$ cat src/rtl/ex_operand_issue.sv
// ID/EX pipeline register with the operand-forwarding front end for the ALU.
//
// Captures the decoded instruction from ID on each rising edge. It also:
//   - resolves RAW hazards by forwarding from EX/MEM (mem_*) and MEM/WB (wb_*),
//   - selects PC / immediate operands,
//   - stalls ID and bubbles EX on a load-use hazard,
//   - bubbles EX on a branch/jump flush.
//
// Ports:
//   clk_i, rst_i       clock, synchronous active-high reset
//   id_*               decoded instruction presented by ID
//   mem_*              EX/MEM destination, write enable and ALU result
//   wb_*               MEM/WB destination, write enable and writeback value
//   flush_i            redirect; the ID instruction is killed
//   operand_a_o/b_o    forwarded/selected ALU operands
//   alu_op_o           ALU operation of the EX instruction
//   ex_*               EX-stage instruction state passed down the pipe
//   stall_o            hold PC and the IF/ID register
module ex_operand_issue #(
  parameter int unsigned XLEN = 32,
  parameter int unsigned RA_W = 5
) (
  input  logic            clk_i,
  input  logic            rst_i,
  input  logic            id_valid_i,
  input  logic [XLEN-1:0] id_pc_i,
  input  logic [RA_W-1:0] id_rs1_addr_i,
  input  logic [RA_W-1:0] id_rs2_addr_i,
  input  logic [RA_W-1:0] id_rd_addr_i,
  input  logic [XLEN-1:0] id_rs1_data_i,
  input  logic [XLEN-1:0] id_rs2_data_i,
  input  logic [XLEN-1:0] id_imm_i,
  input  logic [3:0]      id_alu_op_i,
  input  logic            id_asel_i,
  input  logic            id_bsel_i,
  input  logic            id_rd_wren_i,
  input  logic            id_mem_rden_i,
  input  logic [RA_W-1:0] mem_rd_addr_i,
  input  logic            mem_rd_wren_i,
  input  logic [XLEN-1:0] mem_alu_data_i,
  input  logic [RA_W-1:0] wb_rd_addr_i,
  input  logic            wb_rd_wren_i,
  input  logic [XLEN-1:0] wb_data_i,
  input  logic            flush_i,
  output logic [XLEN-1:0] operand_a_o,
  output logic [XLEN-1:0] operand_b_o,
  output logic [3:0]      alu_op_o,
  output logic            ex_valid_o,
  output logic [XLEN-1:0] ex_pc_o,
  output logic [RA_W-1:0] ex_rd_addr_o,
  output logic            ex_rd_wren_o,
  output logic            ex_mem_rden_o,
  output logic [XLEN-1:0] ex_store_data_o,
  output logic            stall_o
);

  localparam logic [3:0] AluAdd = 4'b0000;

  typedef struct packed {
    logic            valid;
    logic [XLEN-1:0] pc;
    logic [RA_W-1:0] rs1_addr;
    logic [RA_W-1:0] rs2_addr;
    logic [RA_W-1:0] rd_addr;
    logic [XLEN-1:0] rs1_data;
    logic [XLEN-1:0] rs2_data;
    logic [XLEN-1:0] imm;
    logic [3:0]      alu_op;
    logic            asel;
    logic            bsel;
    logic            rd_wren;
    logic            mem_rden;
  } ex_reg_t;

  ex_reg_t ex_q, ex_d;
  ex_reg_t bubble;

  logic            luse;
  logic            wb_hit_rs1, wb_hit_rs2;
  logic [XLEN-1:0] fwd_rs1, fwd_rs2;

  always_comb begin
    bubble        = '0;
    bubble.alu_op = AluAdd;
  end

  // Load-use: both sources compared even if the ID instruction ignores rs2.
  assign luse = ex_q.valid && ex_q.mem_rden && (ex_q.rd_addr != '0) && id_valid_i &&
                ((ex_q.rd_addr == id_rs1_addr_i) || (ex_q.rd_addr == id_rs2_addr_i));

  assign stall_o = luse && !flush_i;

  // Capture-time bypass covers a register-file write landing in the same cycle as the read.
  assign wb_hit_rs1 = wb_rd_wren_i && (wb_rd_addr_i != '0) && (wb_rd_addr_i == id_rs1_addr_i);
  assign wb_hit_rs2 = wb_rd_wren_i && (wb_rd_addr_i != '0) && (wb_rd_addr_i == id_rs2_addr_i);

  always_comb begin
    ex_d = bubble;
    if (!flush_i && !luse && id_valid_i) begin
      ex_d.valid    = 1'b1;
      ex_d.pc       = id_pc_i;
      ex_d.rs1_addr = id_rs1_addr_i;
      ex_d.rs2_addr = id_rs2_addr_i;
      ex_d.rd_addr  = id_rd_addr_i;
      ex_d.rs1_data = wb_hit_rs1 ? wb_data_i : id_rs1_data_i;
      ex_d.rs2_data = wb_hit_rs2 ? wb_data_i : id_rs2_data_i;
      ex_d.imm      = id_imm_i;
      ex_d.alu_op   = id_alu_op_i;
      ex_d.asel     = id_asel_i;
      ex_d.bsel     = id_bsel_i;
      ex_d.rd_wren  = id_rd_wren_i;
      ex_d.mem_rden = id_mem_rden_i;
    end
  end

  always_ff @(posedge clk_i) begin
    if (rst_i) begin
      ex_q <= bubble;
    end else begin
      ex_q <= ex_d;
    end
  end

  // EX-side forwarding; MEM beats WB, x0 always reads zero.
  always_comb begin
    fwd_rs1 = ex_q.rs1_data;
    if (ex_q.rs1_addr == '0) begin
      fwd_rs1 = '0;
    end else if (ex_q.valid && mem_rd_wren_i && (mem_rd_addr_i == ex_q.rs1_addr)) begin
      fwd_rs1 = mem_alu_data_i;
    end else if (ex_q.valid && wb_rd_wren_i && (wb_rd_addr_i == ex_q.rs1_addr)) begin
      fwd_rs1 = wb_data_i;
    end
  end

  always_comb begin
    fwd_rs2 = ex_q.rs2_data;
    if (ex_q.rs2_addr == '0) begin
      fwd_rs2 = '0;
    end else if (ex_q.valid && mem_rd_wren_i && (mem_rd_addr_i == ex_q.rs2_addr)) begin
      fwd_rs2 = mem_alu_data_i;
    end else if (ex_q.valid && wb_rd_wren_i && (wb_rd_addr_i == ex_q.rs2_addr)) begin
      fwd_rs2 = wb_data_i;
    end
  end

  assign operand_a_o     = ex_q.asel ? ex_q.pc : fwd_rs1;
  assign operand_b_o     = ex_q.bsel ? ex_q.imm : fwd_rs2;
  assign ex_store_data_o = fwd_rs2;
  assign alu_op_o        = ex_q.alu_op;
  assign ex_valid_o      = ex_q.valid;
  assign ex_pc_o         = ex_q.pc;
  assign ex_rd_addr_o    = ex_q.rd_addr;
  assign ex_rd_wren_o    = ex_q.rd_wren;
  assign ex_mem_rden_o   = ex_q.mem_rden;

endmodule

$ cat config.mk
export PLATFORM = asap7
export DESIGN_NAME = ex_operand_issue
export DESIGN_NICKNAME = d
export VERILOG_FILES = /design/src/rtl/ex_operand_issue.sv
export SDC_FILE = /design/constraint.sdc
export NUM_CORES = 1
export LEC_CHECK = 0
export ABC_AREA = 1
export BUFFER_PORTS_ARGS = -buffer_cell BUFx2_ASAP7_75t_R
export CAP_MARGIN = 20
export CORE_MARGIN = 0.75
export CORE_UTILIZATION = 25
export CORNER = BC
export CTS_CLUSTER_DIAMETER = 20
export CTS_CLUSTER_SIZE = 28
export DETAILED_ROUTE_END_ITERATION = 8
export PLACE_DENSITY = 0.48
export SYNTH_ARGS = -nofsm -noshare
export SYNTH_HDL_FRONTEND = slang
export SYNTH_SLANG_ARGS = --single-unit
$ cat constraint.sdc
# times in ps, capacitances in fF
create_clock -name clk_i -period 340 [get_ports clk_i]
set_clock_uncertainty 10 [all_clocks]
set_input_delay 51 -clock clk_i [delete_from_list [all_inputs] [get_ports clk_i]]
set_output_delay 51 -clock clk_i [all_outputs]
set_load 2 [all_outputs]
==> out/results.md, run 1 <==
| Metric | Value |
|---|---|
| Startpoint of the lowest-slack register-to-register path | ex_rd_addr_o[4] |
| Fin crit period | 327 ps |
| Floorplan row count | 93 |
| Post-route cell area | 213 um2 |
| Biggest area contributors in the synthesized netlist | DFFHQNx1 (28%), AOI21x1 (17%), NOR2x1 (12%) |
| CTS Root Buffer Type | BUFx8 |
| Most common cell in the netlist | INVx1 |
| Combined global-route utilization of all metal layers | 8.43% |
| Pwr per Cell Area | 9950 mW/mm2 |
| CTS tree | done |
| Number of buffers created by CTS | 17 |
| Maximum number of pins on one net before global-route repair | 33 |
| Count of H-tree levels built during CTS | 4 |
| Total vias in the final route | 13.0k |
| Required @ worst endpoint | 279 ps |
| Setup repair after global routing missed its margin | true |
| Top cells by count, synth | INVx1 (328), AOI21x1 (225), NOR2x1 (215), OAI21x1 (161), DFFHQNx1 (152) |
| Final standard cell utilization of the core | 33.7% |
| Average detailed-routed wire length per instance | 2.22 um |
| Overall power of the completed layout | 2.12 mW |
| Weighted congestion at the end of routability-driven global placement | 0.563 |
| Floorplan core area | 632 um2 |
| Sinks on Clock Net | 152 |
| Area post-placement | 187 um2 |
| Total Negative Setup Slacks | 0 ps |
| Final period utilization | 96.1% |
| Congestion Overflow GR | 0 |
| Category of the critical setup timing path | flip-flop to output port |
| N_diodes | 0 |
| Total Routed Length | 4.87 mm |
| Number of setup violations in the final report | 0 |
| Pre-antenna DRT Iters | 3 |
| Leading register cell type out of synthesis | DFFHQNx1 |
| Hold path start | id_rs2_data_i[9] |
| Hpwl dp | 3.73 mm |
| Die extent in x | 26.7 um |
| Cell variety after synth | 26 |
| 1st-iter DRT viols | 90 |
| Synthesis-to-finish area growth | 33.9% |
| Crit. End Element | output port |
| Slowest library cell on the worst path | DFFHQNx1 |
| Least-Margin Pin Slew | 177 ps |
| Max FO, Critical Path | 9 |
| Total M3 wirelength after detailed routing | 2.30 mm |
| Achievable frequency | 3.06 GHz |
| Clk Latency, worst-skew pair | 62 ps |
| Startpoint kind of the worst setup timing path | flip-flop |
| Part of the Yosys area used for sequential elements | 27.9% |
| Class of the tightest hold or removal check | input pin to flip-flop |
| Status | completed |
| Starting utilization of the core area | 25.2% |
| Final hold violation count | 0 |
| Async S/R FF share, synth | 0% |
| DR WL M4 | 383 um |
| Routed vias/inst | 5.92 |
| Share of post-route cells with drive strength above 1 | 42.5% |
| Yosys warnings | 1 |
| Number of top-level pins | 372 |
| Floorplan die area | 714 um2 |
| Number of buffers on the longest clock path | 2 |
| Synth Net Count | 1628 |
| Worst vdd rail ir drop | 3890 uV |
| Top cell by count, worst path | OAI21x1 |
| Mapped Cells | 1397 |
| Die Y-Extent | 26.7 um |
| Synthesized area | 159 um2 |
| Critical Path, Cell by Cell | XOR2x2, AND3x1, NAND2x2, BUFx4f, OAI21x1, NOR2x1, OAI21x1, BUFx2 |
| Yosys top cell area share | 27.9% |
| Number of port buffers | 371 |
| Final Net Count | 2181 |
| Startpoint of the worst setup timing path | ex_q[117] |
| Flip-flop and latch count after synthesis | 152 |
| Detailed-routing wirelength on M2 | 1.99 mm |
| Leakage power summed over all cells | 124 nW |
| DRT antenna net count | 0 |
| Data arrival time of the critical path | 266 ps |
| Post-Syn Area per Cell | 0.114 um2 |
| Count of max-cap constraint violations | 0 |
| Number of max-slew violations in the final report | 0 |
| Largest stage delay on the critical path | 48 ps |
| Worst rel slew slack | 44.5% |
| DRC | 0 |
| Via count of the first global-routing pass | 13.1k |
| Global-route wire length before repair | 7.21 mm |
| Clock-pin slew on the worst setup and hold paths | 11 ps |
| Dominant cell type by area after synthesis | DFFHQNx1 |
## routing by layer
layer,track usage [%],vias up,share of wire (%)
M1,-,5255,-
M2,18.7,6897,41
M3,16.7,639,47
M4,3.08,204,7.9
M5,2.59,2,4.1
M6,0,0,0
M7,0,-,0
## worst max-delay path, delay by kind of cell (launching register included)
kind	cells	cell delay, ps
AOI/OAI and AO/OA	2	18
buffers and inverters	2	45
xor gates and xnor gates	1	29
DFF	1	48
and+or+nand+nor	3	56
## final timing paths
check | to | slack [ps] | cells past startpoint
setup / recovery | operand_a_o[26] | 13 | 8
hold / removal | ex_q[49] | 6 | 5
setup reg to reg | ex_pc_o[21] | 82 | 7
hold reg to reg | ex_q[48] | 107 | 6
## per-stage QoR
step                      hold slack, ps  instances  setup WS [ps]
after floorplan                     43.0       1397           89.0
after global placement              55.4       1921           36.1
after detailed placement            55.5       1921           34.7
after CTS                         0.0259       2193           1.06
after global routing                1.47       2196          -2.53
final                               5.69       2196           13.2
## report_power, final
part	leakage [nW]	internal, mW	switching [mW]
registers	25.0	0.698	0.00894
clock network	7.62	0.634	0.325
logic	91.8	0.199	0.254
## registers in the layout, summed over array words and instances, names as in the netlist
name and cells:
alu_op_o 4, ex_mem_rden_o 1, ex_pc_o 32, ex_q 108
ex_rd_addr_o 5, ex_rd_wren_o 1, ex_valid_o 1
## kinds of logic after synthesis
group,after synthesis,synth area share (%)
XOR/XNOR,39,3.94
flip-flops,152,27.9
AO/OA/AOI/OAI,388,28.4
AND/OR/NAND/NOR,358,23.2
buffers and inverters,460,16.5
## cell type report
cell class                      count  area [um2]
Clock buffer                       30        7.64
Clock inverter                      2       0.175
Fill cell                        3054         419
Inverter                          331        14.5
Multi-Input combinational cell    785        88.7
Sequential cell                   152        44.3
Tap cell                          233        6.79
Timing Repair Buffer              663        50.7
## placed cells by master (no fill, tap or decap), types with 2 or more instances in the layout
cell type,Yosys,layout
BUFx12,0,3
XOR2x2,25,25
AND2x2,3,2
XNOR2x2,13,13
AOI21x1,225,225
NOR2x1,215,213
INVx1,328,328
BUFx24,0,2
NOR2x2,81,83
OAI21x1,161,161
BUFx6f,3,17
BUFx10,0,2
NAND2x1,34,34
BUFx4f,0,9
INVx2,3,3
AND3x2,0,2
BUFx3,26,30
DFFHQNx1,152,151
OA21x2,2,2
NAND2x2,4,4
NAND3x1,3,3
BUFx2,90,611
BUFx16f,0,16
AND2x4,2,3
AND3x1,12,9
## what timing repair did
action	in CTS	in global routing
setup buffers	4	1
setup endpoints to repair	18	53
hold endpoints to repair	135	0
cloned	1	2
pin swaps	2	8
resized for setup	4	14
hold buffers	235	0
(Power assumes the default switching activity.)
==> inputs of run 2 (changes only) <==
--- a/config.mk
+++ b/config.mk
@@ -8,13 +8,15 @@
 export ABC_AREA = 1
 export BUFFER_PORTS_ARGS = -buffer_cell BUFx2_ASAP7_75t_R
 export CAP_MARGIN = 20
+export CELL_PAD_IN_SITES_DETAIL_PLACEMENT = 1
+export CELL_PAD_IN_SITES_GLOBAL_PLACEMENT = 2
 export CORE_MARGIN = 0.75
 export CORE_UTILIZATION = 25
 export CORNER = BC
 export CTS_CLUSTER_DIAMETER = 20
 export CTS_CLUSTER_SIZE = 28
 export DETAILED_ROUTE_END_ITERATION = 8
-export PLACE_DENSITY = 0.48
+export PLACE_DENSITY = 0.69
 export SYNTH_ARGS = -nofsm -noshare
 export SYNTH_HDL_FRONTEND = slang
 export SYNTH_SLANG_ARGS = --single-unit
==> out/results.md, run 2 (synthesis results as in run 1) <==
| Metric | Value |
|---|---|
| Combined global-route utilization of all metal layers | 8.94% |
| Fin crit period | 333 ps |
| Via count of the first global-routing pass | 13.4k |
| Flip-flop count of the largest register after layout | 108 |
| Biggest register | ex_q |
| Final period utilization | 98.0% |
| CTS tree | done |
| Starting utilization of the core area | 25.2% |
| Floorplan die area | 714 um2 |
| Floorplan core area | 632 um2 |
| Required @ worst endpoint | 279 ps |
| Setup repair after global routing missed its margin | true |
| Most common library cell in the layout ignoring fill and taps | BUFx2 |
| Total vias in the final route | 13.2k |
| Number of port buffers | 371 |
| Routed vias/inst | 5.97 |
| Total of fill cells in the finished design | 3910 |
| Overall power of the completed layout | 2.05 mW |
| # placed instances | 1919 |
| Slowest library cell on the worst path | DFFHQNx1 |
| Global-route wire length before repair | 7.59 mm |
| Class of the tightest hold or removal check | input pin to flip-flop |
| Hold Crit Depth | 5 |
| Worst rel slew slack | 65.6% |
| Number of buffers on the longest clock path | 2 |
| Critical Path, Cell by Cell | BUFx3, XNOR2x2, NOR2x2, NAND3x2, BUFx4f, OAI21x1, OAI21x1, AOI21x1, BUFx3 |
| Startpoint kind of the worst setup timing path | flip-flop |
| Post-route cell area | 216 um2 |
| Pwr per Cell Area | 9460 mW/mm2 |
| Highest-count cells in the layout ignoring fill and taps | BUFx2 (586), INVx1 (327), AOI21x1 (225) |
| Category of the critical setup timing path | flip-flop to output port |
| Number of top-level pins | 372 |
| Share of post-route cells with drive strength above 1 | 43.4% |
| Sinks on Clock Net | 152 |
| N_diodes | 0 |
| Number of buffers created by CTS | 17 |
| CTS Root Buffer Type | BUFx8 |
| Data arrival time of the critical path | 272 ps |
| Weighted congestion at the end of routability-driven global placement | 0.550 |
| DRC | 0 |
| Max FO, Critical Path | 12 |
| Least-Margin Pin Slew | 110 ps |
| Maximum number of pins on one net before global-route repair | 33 |
| Floorplan row count | 93 |
| Count of max-cap constraint violations | 0 |
| Number of setup violations in the final report | 0 |
| Crit. End Element | output port |
| Hold path start | id_rs2_data_i[6] |
| Startpoint of the lowest-slack register-to-register path | ex_rd_addr_o[2] |
| Die Y-Extent | 26.7 um |
| Final Net Count | 2204 |
| Final hold violation count | 0 |
| Synthesis-to-finish area growth | 36.1% |
| Achievable frequency | 3.00 GHz |
| Clock-pin slew on the worst setup and hold paths | 11 ps |
| Worst vdd rail ir drop | 3790 uV |
| Non-filler instance count after layout | 2218 |
| Area post-placement | 187 um2 |
| DR WL M4 | 431 um |
| Pre-antenna DRT Iters | 3 |
| Die extent in x | 26.7 um |
| Leakage power summed over all cells | 131 nW |
| Total M3 wirelength after detailed routing | 2.58 mm |
| Largest stage delay on the critical path | 41 ps |
| Status | completed |
| Congestion Overflow GR | 0 |
| Final standard cell utilization of the core | 34.3% |
| Reg-to-reg setup timing slack | 77 ps |
| Worst-case hold path end point | ex_q[46] |
| Hpwl dp | 3.98 mm |
| Count of H-tree levels built during CTS | 4 |
| Average detailed-routed wire length per instance | 2.40 um |
| Number of max-slew violations in the final report | 0 |
| Total Negative Setup Slacks | 0 ps |
| Clk Latency, worst-skew pair | 65 ps |
| FF-to-FF path depth | 7 |
| Total Routed Length | 5.33 mm |
| 1st-iter DRT viols | 76 |
| Detailed-routing wirelength on M2 | 2.12 mm |
| DRT antenna net count | 0 |
| Capture instance of the worst register-to-register path | ex_q[51] |
## run 2: cell count changes in the layout (fill, tap and decap cells not counted), moves of 2 or more
cell / previous run / this run
AND3x1: 9 / 7
AND3x4: 1 / 4
BUFx12: 3 / 0
BUFx12f: 1 / 6
BUFx2: 611 / 586
BUFx3: 30 / 65
BUFx4f: 9 / 12
BUFx6f: 17 / 21
INVx3: 1 / 5
## run 2: how the worst max path moves through the flow
stage,endpoint,slack (ps),depth (start not counted),startpoint
floorplan,operand_a_o[10],89,9,wb_rd_addr_i[1]
global placement,operand_b_o[19],50,9,wb_rd_addr_i[3]
detailed placement,operand_b_o[16],50,9,wb_rd_addr_i[3]
CTS,operand_a_o[20],0.2,7,ex_q[117]
global route,operand_b_o[26],-5,10,ex_q[111]
finish,operand_b_o[26],7,9,ex_q[110]
## run 2: power by group
group / switching, mW / leakage (nW) / internal, mW / total, mW
logic: 0.258 / 99.2 / 0.205 / 0.463
registers: 0.00911 / 25.0 / 0.698 / 0.707
clock network: 0.325 / 6.72 / 0.553 / 0.878
total: 0.592 / 131 / 1.46 / 2.05
## run 2: repair_timing
action                                  in CTS  in global routing
gates resized for setup                     11                 60
hold endpoints to repair                   127                 20
hold buffers                               217                 20
endpoints found under the setup margin      71                 62
pin swaps                                    3                 21
setup buffers                                5                 16
gates cloned                                 1                  9
## run 2: final cells by class
class                   instances  area [um2]  share of cell area (%)
clock buffers                  26        6.63                    3.06
clock inverters                 5       0.365                   0.168
inverters                     331        14.5                    6.71
multi-input cells             786        89.4                    41.3
flip-flops and latches        152        44.3                    20.5
well taps                     233        6.79                    3.14
repair buffers                685        54.4                    25.1
## run 2: layer usage
layer | vias to the layer above | part of all wire, % | GRT usage (%)
M1 | 5300 | - | -
M2 | 7083 | 40 | 19.2
M3 | 624 | 48 | 18.2
M4 | 224 | 8.1 | 3.41
M5 | 0 | 3.7 | 2.73
M6 | 0 | 0 | 0
M7 | - | 0 | 0
## run 2: critical path, delay by kind of cell (launching register included)
family / cells / cell delay, ps
buffers and inverters: 3 / 60
flip-flops: 1 / 41
AO/OA/AOI/OAI: 3 / 36
AND/OR/NAND/NOR: 2 / 36
XOR/XNOR: 1 / 22
## run 2: through the flow
step	setup WS, ps	hold slack, ps
after global placement	50.1	55.3
after global routing	-4.85	-0.522
final	6.72	2.59
after CTS	0.224	0.0323
after floorplan	89.0	43.0
after detailed placement	49.6	55.6
